==> src/rtl/lomo_frame_sequencer_if.sv <==
// Word fetch handshake between the frame sequencer (master) and the frame word
// multiplexer (slave): registered request with index, acknowledge with data.
interface lomo_frame_sequencer_if #(
  parameter int W = 16
);
  logic         word_req;
  logic [4:0]   word_idx;
  logic [W-1:0] word_data;
  logic         word_ack;

  modport master (
    output word_req,
    output word_idx,
    input  word_data,
    input  word_ack
  );

  modport slave (
    input  word_req,
    input  word_idx,
    output word_data,
    output word_ack
  );
endinterface

==> src/rtl/lomo_frame_sequencer.sv <==
// LOMO serial frame sequencer: derives the line clock from the sync strobe and
// shifts each string's words MSB first, prefetching one word over the fetch handshake.
module lomo_frame_sequencer #(
  parameter int WORDS_PER_STR = 20,
  parameter int BITS_PER_WORD = 16,
  parameter int STR_W         = 6,
  parameter int FRM_W         = 9
) (
  input  logic                  clk,
  input  logic                  reset,
  input  logic                  en,
  input  logic                  sync,
  lomo_frame_sequencer_if.master wbus,
  output logic [STR_W-1:0]      str_num,
  output logic [FRM_W-1:0]      frm_num,
  output logic                  MK,
  output logic                  CLK,
  output logic                  DAT,
  output logic                  busy,
  output logic                  underrun
);

  typedef enum logic [1:0] {IDLE, FETCH0, SHIFT} state_t;

  localparam int                CNT_W    = $clog2(BITS_PER_WORD);
  localparam logic [4:0]        LAST_IDX = 5'(WORDS_PER_STR - 1);
  localparam logic [CNT_W-1:0]  LAST_BIT = CNT_W'(BITS_PER_WORD - 1);

  state_t                   state_q, state_d;
  logic [2:0]               sync_q, sync_d;
  logic                     clk_q, clk_d;
  logic                     dat_q, dat_d;
  logic                     mk_q, mk_d;
  logic                     und_q, und_d;
  logic [BITS_PER_WORD-1:0] sh_q, sh_d;
  logic [BITS_PER_WORD-1:0] buf_q, buf_d;
  logic                     buf_vld_q, buf_vld_d;
  logic [CNT_W-1:0]         cnt_q, cnt_d;
  logic [4:0]               cur_idx_q, cur_idx_d;
  logic [4:0]               idx_q, idx_d;
  logic                     req_q, req_d;
  logic                     pend_q, pend_d;
  logic [STR_W-1:0]         str_q, str_d;
  logic [FRM_W-1:0]         frm_q, frm_d;
  logic [BITS_PER_WORD-1:0] load_word;
  logic                     front;
  logic                     ack;

  function automatic logic [4:0] next_idx(input logic [4:0] i);
    return (i == LAST_IDX) ? 5'd0 : i + 5'd1;
  endfunction

  assign front = sync_q[1] & ~sync_q[2];
  assign ack   = req_q & wbus.word_ack;

  always_comb begin
    state_d   = state_q;
    sync_d    = {sync_q[1:0], sync};
    clk_d     = clk_q;
    dat_d     = dat_q;
    mk_d      = mk_q;
    und_d     = 1'b0;
    sh_d      = sh_q;
    buf_d     = buf_q;
    buf_vld_d = buf_vld_q;
    cnt_d     = cnt_q;
    cur_idx_d = cur_idx_q;
    idx_d     = idx_q;
    req_d     = req_q;
    pend_d    = pend_q;
    str_d     = str_q;
    frm_d     = frm_q;
    load_word = '0;

    case (state_q)
      IDLE: begin
        if (en) begin
          state_d = FETCH0;
          idx_d   = 5'd0;
          req_d   = 1'b1;
        end
      end

      FETCH0: begin
        if (ack) begin
          sh_d      = wbus.word_data;
          dat_d     = wbus.word_data[BITS_PER_WORD-1];
          mk_d      = 1'b1;
          cnt_d     = LAST_BIT;
          cur_idx_d = 5'd0;
          req_d     = 1'b0;
          pend_d    = 1'b1;
          idx_d     = next_idx(5'd0);
          state_d   = SHIFT;
        end
      end

      SHIFT: begin
        // Every load drops the request for one cycle, then asks for the following word.
        if (pend_q) begin
          req_d  = 1'b1;
          pend_d = 1'b0;
        end
        if (ack) begin
          buf_d     = wbus.word_data;
          buf_vld_d = 1'b1;
          req_d     = 1'b0;
        end
        if (front) begin
          if (!clk_q) begin
            clk_d = 1'b1;
          end else begin
            clk_d = 1'b0;
            if (cnt_q != '0) begin
              sh_d  = sh_q << 1;
              dat_d = sh_q[BITS_PER_WORD-2];
              cnt_d = cnt_q - 1'b1;
            end else begin
              if (cur_idx_q == LAST_IDX) begin
                str_d = str_q + 1'b1;
                if (&str_q) frm_d = frm_q + 1'b1;
              end
              if ((cur_idx_q == LAST_IDX) && !en) begin
                state_d   = IDLE;
                dat_d     = 1'b0;
                mk_d      = 1'b0;
                buf_vld_d = 1'b0;
                req_d     = 1'b0;
                pend_d    = 1'b0;
                cur_idx_d = 5'd0;
              end else begin
                // An acknowledge landing on the boundary itself feeds the shifter directly.
                if (buf_vld_q) begin
                  load_word = buf_q;
                end else if (ack) begin
                  load_word = wbus.word_data;
                end else begin
                  load_word = '0;
                  und_d     = 1'b1;
                end
                sh_d      = load_word;
                dat_d     = load_word[BITS_PER_WORD-1];
                mk_d      = (next_idx(cur_idx_q) == 5'd0);
                cnt_d     = LAST_BIT;
                cur_idx_d = next_idx(cur_idx_q);
                buf_vld_d = 1'b0;
                req_d     = 1'b0;
                pend_d    = 1'b1;
                idx_d     = next_idx(next_idx(cur_idx_q));
              end
            end
          end
        end
      end

      default: state_d = IDLE;
    endcase
  end

  always_ff @(posedge clk or negedge reset) begin
    if (!reset) begin
      state_q   <= IDLE;
      sync_q    <= '0;
      clk_q     <= 1'b0;
      dat_q     <= 1'b0;
      mk_q      <= 1'b0;
      und_q     <= 1'b0;
      sh_q      <= '0;
      buf_q     <= '0;
      buf_vld_q <= 1'b0;
      cnt_q     <= '0;
      cur_idx_q <= '0;
      idx_q     <= '0;
      req_q     <= 1'b0;
      pend_q    <= 1'b0;
      str_q     <= '0;
      frm_q     <= '0;
    end else begin
      state_q   <= state_d;
      sync_q    <= sync_d;
      clk_q     <= clk_d;
      dat_q     <= dat_d;
      mk_q      <= mk_d;
      und_q     <= und_d;
      sh_q      <= sh_d;
      buf_q     <= buf_d;
      buf_vld_q <= buf_vld_d;
      cnt_q     <= cnt_d;
      cur_idx_q <= cur_idx_d;
      idx_q     <= idx_d;
      req_q     <= req_d;
      pend_q    <= pend_d;
      str_q     <= str_d;
      frm_q     <= frm_d;
    end
  end

  assign wbus.word_req = req_q;
  assign wbus.word_idx = idx_q;
  assign str_num       = str_q;
  assign frm_num       = frm_q;
  assign MK            = mk_q;
  assign CLK           = clk_q;
  assign DAT           = dat_q;
  assign busy          = (state_q != IDLE);
  assign underrun      = und_q;

endmodule
==> src/flat_wrapper.sv <==
// flat-port wrapper written by rule: the top's interface ports become plain ports
module lomo_frame_sequencer_flat 
#(
  parameter int WORDS_PER_STR = 20,
  parameter int BITS_PER_WORD = 16,
  parameter int STR_W         = 6,
  parameter int FRM_W         = 9
)
  (clk, reset, en, sync, str_num, frm_num, MK, CLK, DAT, busy, underrun, wbus_word_req, wbus_word_idx, wbus_word_data, wbus_word_ack);
  lomo_frame_sequencer_if wbus_i ();
  input  logic clk;
  input  logic reset;
  input  logic en;
  input  logic sync;
  output logic [STR_W-1:0] str_num;
  output logic [FRM_W-1:0] frm_num;
  output logic MK;
  output logic CLK;
  output logic DAT;
  output logic busy;
  output logic underrun;
  output wire logic [$bits(wbus_i.word_req)-1:0] wbus_word_req;
  output wire logic [$bits(wbus_i.word_idx)-1:0] wbus_word_idx;
  input wire logic [$bits(wbus_i.word_data)-1:0] wbus_word_data;
  input wire logic [$bits(wbus_i.word_ack)-1:0] wbus_word_ack;
  assign wbus_word_req = wbus_i.word_req;
  assign wbus_word_idx = wbus_i.word_idx;
  assign wbus_i.word_data = wbus_word_data;
  assign wbus_i.word_ack = wbus_word_ack;
  lomo_frame_sequencer #(.WORDS_PER_STR(WORDS_PER_STR), .BITS_PER_WORD(BITS_PER_WORD), .STR_W(STR_W), .FRM_W(FRM_W)) u_core (.clk(clk), .reset(reset), .en(en), .sync(sync), .wbus(wbus_i), .str_num(str_num), .frm_num(frm_num), .MK(MK), .CLK(CLK), .DAT(DAT), .busy(busy), .underrun(underrun));
endmodule
==> config.mk <==
export PLATFORM = asap7
export DESIGN_NAME = lomo_frame_sequencer_flat
export DESIGN_NICKNAME = d
export VERILOG_FILES = /design/src/rtl/lomo_frame_sequencer_if.sv /design/src/rtl/lomo_frame_sequencer.sv /design/src/flat_wrapper.sv
export SDC_FILE = /design/constraint.sdc
export NUM_CORES = 1
export LEC_CHECK = 0
export ABC_AREA = 1
export BUFFER_PORTS_ARGS = -buffer_cell BUFx2_ASAP7_75t_R
export CORE_ASPECT_RATIO = 1.75
export CORE_UTILIZATION = 35
export CORNER = BC
export DETAILED_ROUTE_END_ITERATION = 6
export SYNTH_ARGS = -nofsm -noshare
export SYNTH_HDL_FRONTEND = slang
export SYNTH_SLANG_ARGS = --single-unit
==> constraint.sdc <==
# times in ps, capacitances in fF
create_clock -name clk -period 250 [get_ports clk]
set_input_delay 25 -clock clk [delete_from_list [all_inputs] [get_ports clk]]
set_output_delay 25 -clock clk [all_outputs]
set_load 5 [all_outputs]
==> impl_metrics.env, run 1 <==
export IMPL_yosys_area_top_type="DFFASRHQNx1"
export IMPL_path_class="register to register"
export IMPL_synth_area_um2=64.4
export IMPL_cp_slowest_cell="DFFASRHQNx1"
export IMPL_maxSlewViolCount=0
export IMPL_clock_fmax_mhz=4180
export IMPL_hold_end="u_core.buf_q[14]"
export IMPL_relSlewSlack=0.585
export IMPL_fin_skew_ps=3.88
export IMPL_final_nets=634
export IMPL_ys_warn_count=1
export IMPL_worstPathCellList="NAND2x2 -> NOR2x2 -> NAND2x1 -> NOR2x2 -> NAND3x1 -> NOR2x2 -> NAND2x1 -> INVx1 -> NOR2x1"
export IMPL_timing_critical_path_buf_inv=1
export IMPL_rr_worst_depth=9
export IMPL_min_period_ps=239
export IMPL_crit_path_start_kind="register"
export IMPL_p_per_area_mw_per_mm2=24400
export IMPL_cts_made_buffers=9
export IMPL_min_path_type="primary input to register"
export IMPL_initial_utilization=0.354
export IMPL_setup_viol=0
export IMPL_grt_start_max_net_pins=73
export IMPL_setup_tns_ps=0
export IMPL_fillers=936
export IMPL_hold_path_depth=3
export IMPL_track_usage=0.0629
export IMPL_crit_fanout=6
export IMPL_clk_latency_ps=49
export IMPL_gp_congestion=0.546
export IMPL_p_comb_frac=0.479
export IMPL_postCtsSetupBuffers=0
export IMPL_top_layer="M5"
export IMPL_cts_root_buf="BUFx4"
export IMPL_reg2reg_from="u_core.cnt_q[0]"
export IMPL_path_clk_slew_ps=18
export IMPL_die_x_um=12.3
export IMPL_vias=4193
export IMPL_power_frac_clock=0.159
export IMPL_dp_hpwl_um=898
export IMPL_pwr_share_seq=0.362
export IMPL_antenna_cells=0
export IMPL_io_pins=47
export IMPL_drc=0
export IMPL_core_um2=182
export IMPL_leakage_nw=36.2
export IMPL_wirelength_um=1180
export IMPL_ys_seq_area_frac=0.424
export IMPL_cts_max_path_buffers=2
export IMPL_area_growth_syn_to_layout_pct=21.1
export IMPL_postLayoutCoreUtil=0.429
export IMPL_die_area_um2=244
export IMPL_layout_worst_path_cycle_share=0.957
export IMPL_reg2reg_slack_ps=11
export IMPL_synth_seq_cells=72
export IMPL_cp_common_cell="NOR2x2"
export IMPL_cts_sinks=72
export IMPL_die_height_um=19.9
export IMPL_p_int_mw=1.08
export IMPL_wl_m2_um=415
export IMPL_peakVddDrop_mv=5.90
export IMPL_ys_top_cells_by_area="DFFASRHQNx1 (42%), OAI21x1 (6.9%), NAND2x1 (6.5%)"
export IMPL_synth_area_per_cell_um2=0.140
export IMPL_cts_tree="done"
export IMPL_sw_frac_of_total=0.433
export IMPL_drt_first_pass_iters=3
export IMPL_end_kind="register"
export IMPL_slowest_delay_ps=59
export IMPL_yosysUniqueCellTypes=33
export IMPL_synthCells=461
export IMPL_outcome="completed"
export IMPL_rows=66
export IMPL_hold_path_startpoint="wbus_word_data[14]"
export IMPL_synth_top_area_share=0.424
export IMPL_dr_wl_m4_um=66
export IMPL_p_switching_mw=0.822
export IMPL_htree_levels=3
export IMPL_rsz0062_at_grt="no"
export IMPL_cp_arrival_ps=273
export IMPL_max_slew_worst_pin_slew_ps=133
export IMPL_drive_gt1_frac=0.280
export IMPL_ant_nets=0
export IMPL_hold_violations=0
export IMPL_avgViaCountPerCell=5.60
export IMPL_cp_top_family="simple AND/OR/NAND/NOR gates"
export IMPL_required_ps=284
export IMPL_wl_per_cell_um=1.58
export IMPL_overflow=0
export IMPL_grt_pass1_wl_um=1980
export IMPL_grt_pass1_vias=4302
export IMPL_drt_iter0_markers=73
export IMPL_drv_cap=0
export IMPL_portBuffers=46
export IMPL_wl_m3_um=666
export IMPL_r2r_end="u_core.frm_num[2]"
==> synthesized netlist by cell type <==
cell type	number
OR5x1	2
AO21x1	42
BUFx6f	3
DFFASRHQNx1	72
BUFx12f	1
BUFx4f	1
OR3x1	1
NOR2x1	42
AND3x1	9
OAI22x1	2
NOR2x2	9
AND4x1	1
AOI211x1	13
NOR3x2	1
AOI22x1	2
INVx3	1
OA21x2	16
NOR3x1	6
BUFx2	10
OAI21x1	38
AND2x2	12
AOI21x1	12
NAND3x1	6
NAND2x2	7
INVx2	5
XNOR2x2	2
INVx1	76
XOR2x2	13
NAND2x1	48
TIEHIx1	1
AO31x2	1
BUFx3	4
OR2x2	2
==> per-layer routing <==
| layer | vias up | global-route usage |
|---|---|---|
| M7 | - | 0 |
| M2 | 2331 | 0.120 |
| M3 | 144 | 0.145 |
| M4 | 29 | 0.0172 |
| M6 | 0 | 0 |
| M5 | 0 | 0.0207 |
| M1 | 1689 | - |
==> tightest hold or removal path: cells and delay by family <==
kind	cells	cell delay (ps)
AO/OA/AOI/OAI	1	15
buffers and inverters	2	23
==> what timing repair did <==
action,4_1_cts,5_1_grt
resized for setup,0,0
hold buffers,27,3
hold endpoints to repair,36,3
==> how the worst max path moves through the flow <==
stage,from,endpoint,slack [ps],cells past startpoint
floorplan,u_core.cnt_q[0],u_core.frm_num[2],37,9
CTS,u_core.cnt_q[0],u_core.frm_num[2],10,9
global placement,u_core.cur_idx_q[4],u_core.sh_q[4],17,9
global route,u_core.cnt_q[0],u_core.frm_num[2],0.1,9
detailed placement,u_core.cnt_q[0],u_core.frm_num[2],14,9
finish,u_core.cnt_q[0],u_core.frm_num[2],11,9
==> power groups by stage <==
stage	clock (mW)	sequential (mW)	combinational (mW)
after floorplan	0	0.680	0.837
final	0.303	0.688	0.910
after global placement	0	0.699	0.896
after detailed placement	0	0.701	0.903
after global routing	0.322	0.698	0.957
after CTS	0.310	0.690	0.915
==> registers in the layout, summed over array words and instances, names as in the netlist <==
name                  flops
u_core.buf_q             16
u_core.sh_q              15
u_core.frm_num            9
u_core.str_num            6
u_core.cur_idx_q          5
u_core.wbus.word_idx      5
u_core.cnt_q              4
u_core.sync_q             3
u_core.state_q            2
u_core.CLK                1
u_core.DAT                1
u_core.MK                 1
u_core.buf_vld_q          1
u_core.pend_q             1
u_core.underrun           1
u_core.wbus.word_req      1
==> per-stage QoR <==
| step | power [mW] | hold WS [ps] | worst slack, ps | instances | area [µm²] |
|---|---|---|---|---|---|
| 6_report | 1.90 | 1.96 | 10.7 | 749 | 78.0 |
| 3_5_place_dp | 1.60 | 26.2 | 13.7 | 704 | 74.1 |
| 4_1_cts | 1.92 | 0.0142 | 9.90 | 746 | 77.8 |
| 5_1_grt | 1.98 | 0.208 | 0.143 | 749 | 78.0 |
| 3_3_place_gp | 1.60 | 26.3 | 16.7 | 704 | 74.1 |
| 2_1_floorplan | 1.52 | 8.10 | 36.7 | 532 | 67.5 |
==> cell type report <==
type                            instances  area [µm²]  area share
Clock buffer                           11        1.33      0.0170
Clock inverter                          4       0.335     0.00430
Inverter                               82        3.69      0.0473
Multi-Input combinational cell        287        31.5       0.404
Sequential cell                        72        27.3       0.350
Tap cell                              132        3.85      0.0494
Tie cell                               72        3.15      0.0404
Timing Repair Buffer                   89        6.85      0.0879
==> layout by cell type, fill, tap and decap left out, types with 2 or more instances in the layout <==
cell / n
OAI21x1: 38
AND2x2: 12
BUFx3: 10
XOR2x2: 13
AO21x1: 42
AOI21x1: 12
NAND2x1: 48
NOR3x1: 6
AND3x1: 9
BUFx4: 9
AOI22x1: 2
OAI22x1: 2
TIEHIx1: 72
OR5x1: 2
INVx3: 3
NOR2x2: 9
NAND3x1: 6
OA21x2: 16
AOI211x1: 13
XNOR2x2: 2
OR2x2: 2
NOR2x1: 42
BUFx6f: 3
INVx1: 76
INVx2: 5
DFFASRHQNx1: 72
NAND2x2: 7
BUFx2: 76
==> cells by family (layout without fill, tap and decap cells) <==
group                  after synthesis  count (layout)  share of synthesized area
AND/OR/NAND/NOR                    146             146                      0.231
AO/OA/AOI/OAI                      126             126                      0.221
flip-flops                          72              72                      0.424
other                                1              72                   0.000679
XOR/XNOR                            15              15                     0.0373
buffers and inverters              101             186                     0.0867
No activity file was read; power rests on OpenSTA's default activity.
==> run 2, diff against run 1 <==
Settings changed: CORE_UTILIZATION 35 to 60, PLACE_DENSITY from default to 0.82.
==> impl_metrics.env, run 2 (synthesis gave the netlist of run 1 again) <==
export IMPL_required_ps=292
export IMPL_cts_resized=0
export IMPL_rsz0062_at_grt="no"
export IMPL_relSlewSlack=0.766
export IMPL_layout_worst_path_cycle_share=0.949
export IMPL_hold_end="u_core.buf_q[5]"
export IMPL_maxSlewViolCount=0
export IMPL_drc=0
export IMPL_core_um2=105
export IMPL_ant_nets=0
export IMPL_fin_skew_ps=3.27
export IMPL_dp_hpwl_um=884
export IMPL_die_area_um2=154
export IMPL_drt_iter0_markers=89
export IMPL_grt_pass1_wl_um=1920
export IMPL_drt_first_pass_iters=3
export IMPL_vias=4212
export IMPL_crit_fanout=12
export IMPL_peakVddDrop_mv=6.48
export IMPL_crit_path_start_kind="register"
export IMPL_max_slew_worst_pin_slew_ps=75.0
export IMPL_die_height_um=15.7
export IMPL_grt_pass1_vias=4195
export IMPL_setup_tns_ps=0
export IMPL_grt_start_max_net_pins=51
export IMPL_cts_sinks=72
export IMPL_htree_levels=3
export IMPL_outcome="completed"
export IMPL_track_usage=0.0949
export IMPL_path_class="register to register"
export IMPL_reg2reg_slack_ps=13
export IMPL_hold_violations=0
export IMPL_cp_arrival_ps=280
export IMPL_overflow=0
export IMPL_end_kind="register"
export IMPL_path_clk_slew_ps=18
export IMPL_place_inst=675
export IMPL_setup_viol=0
export IMPL_antenna_cells=0
export IMPL_drive_gt1_frac=0.277
export IMPL_fin_total_pwr_mw=1.90
export IMPL_leakage_nw=36.5
export IMPL_final_common_cell="INVx1"
export IMPL_area_growth_syn_to_layout_pct=19.4
export IMPL_final_nets=630
export IMPL_rr_worst_depth=9
export IMPL_portBuffers=46
export IMPL_wirelength_um=1130
export IMPL_hold_path_startpoint="wbus_word_data[5]"
export IMPL_clock_fmax_mhz=4210
export IMPL_min_period_ps=237
export IMPL_clk_latency_ps=47
export IMPL_cts_max_path_buffers=2
export IMPL_wl_per_cell_um=1.59
export IMPL_min_path_type="primary input to register"
export IMPL_io_pins=47
export IMPL_final_cell_count_no_fill=714
export IMPL_hold_path_depth=3
export IMPL_cts_tree="done"
export IMPL_final_cell_mix="INVx1 (76), DFFASRHQNx1 (72), TIEHIx1 (72)"
export IMPL_drv_cap=0
export IMPL_die_x_um=9.83
export IMPL_rows=50
export IMPL_p_per_area_mw_per_mm2=24700
export IMPL_cts_root_buf="BUFx4"
export IMPL_cts_made_buffers=9
export IMPL_reg2reg_from="u_core.state_q[1]"
export IMPL_largest_reg_flops=16
export IMPL_initial_utilization=0.614
export IMPL_avgViaCountPerCell=5.90
export IMPL_largest_register="u_core.buf_q"
export IMPL_gp_congestion=0.550
export IMPL_r2r_end="u_core.sh_q[11]"
## run 2: cell types whose count changed in the layout (fill, tap and decap cells not counted), sizes merged
cell / previous run / this run
BUF: 100 / 97
## run 2: timing repair
action                                 in CTS  in global routing
hold buffers                               23                  0
endpoints found under the hold margin      40                  0
setup buffers                               0                  0
## run 2: layer usage
layer  vias to the layer above  routed length, µm  track usage
M6                           0                  0            0
M4                          34                 71       0.0175
M1                        1682                  -            -
M3                         181                669        0.230
M7                           -                  0            0
M5                           0                 26       0.0233
M2                        2315                365        0.183
## run 2: worst max path at each step
stage,startpoint,to,slack [ps],depth (start not counted)
4_1_cts,u_core.cnt_q[0],u_core.frm_num[2],15,9
3_5_place_dp,u_core.cnt_q[0],u_core.frm_num[2],17,9
6_report,u_core.state_q[1],u_core.sh_q[11],13,9
5_1_grt,u_core.state_q[1],u_core.sh_q[11],5,9
2_1_floorplan,u_core.cnt_q[0],u_core.frm_num[2],37,9
3_3_place_gp,u_core.cnt_q[0],u_core.frm_num[2],20,9
## run 2: layout make-up
cell class	count	area (µm²)
Clock buffer	12	1.24
Clock inverter	4	0.350
Fill cell	563	28.1
Inverter	82	3.69
Multi-Input combinational cell	287	31.5
Sequential cell	72	27.3
Tap cell	100	2.92
Tie cell	72	3.15
Timing Repair Buffer	85	6.78
## run 2: metrics by stage
stage	cell area [µm²]	utilization	setup WS [ps]	hold WS [ps]
2_1_floorplan	67.5	-	36.7	8.10
3_3_place_gp	73.6	0.702	19.8	26.1
3_5_place_dp	73.6	0.702	17.1	26.2
4_1_cts	76.9	0.733	15.0	1.52
5_1_grt	76.9	0.733	5.42	0.700
6_report	76.9	0.733	12.6	1.78
## run 2: where the power goes
| group | switching (mW) | internal (mW) | total [mW] |
|---|---|---|---|
| registers | 0.129 | 0.564 | 0.692 |
| clock network | 0.159 | 0.124 | 0.283 |
| logic | 0.540 | 0.382 | 0.922 |
| total | 0.828 | 1.07 | 1.90 |
## run 2: critical path, stage by stage (launching register included)
cell	delay, ps
DFFASRHQNx1	62
NAND2x2	23
NOR2x1	14
NOR2x1	17
NOR2x2	15
INVx3	16
NOR2x2	28
BUFx6f	26
NAND2x1	15
OAI21x1	10
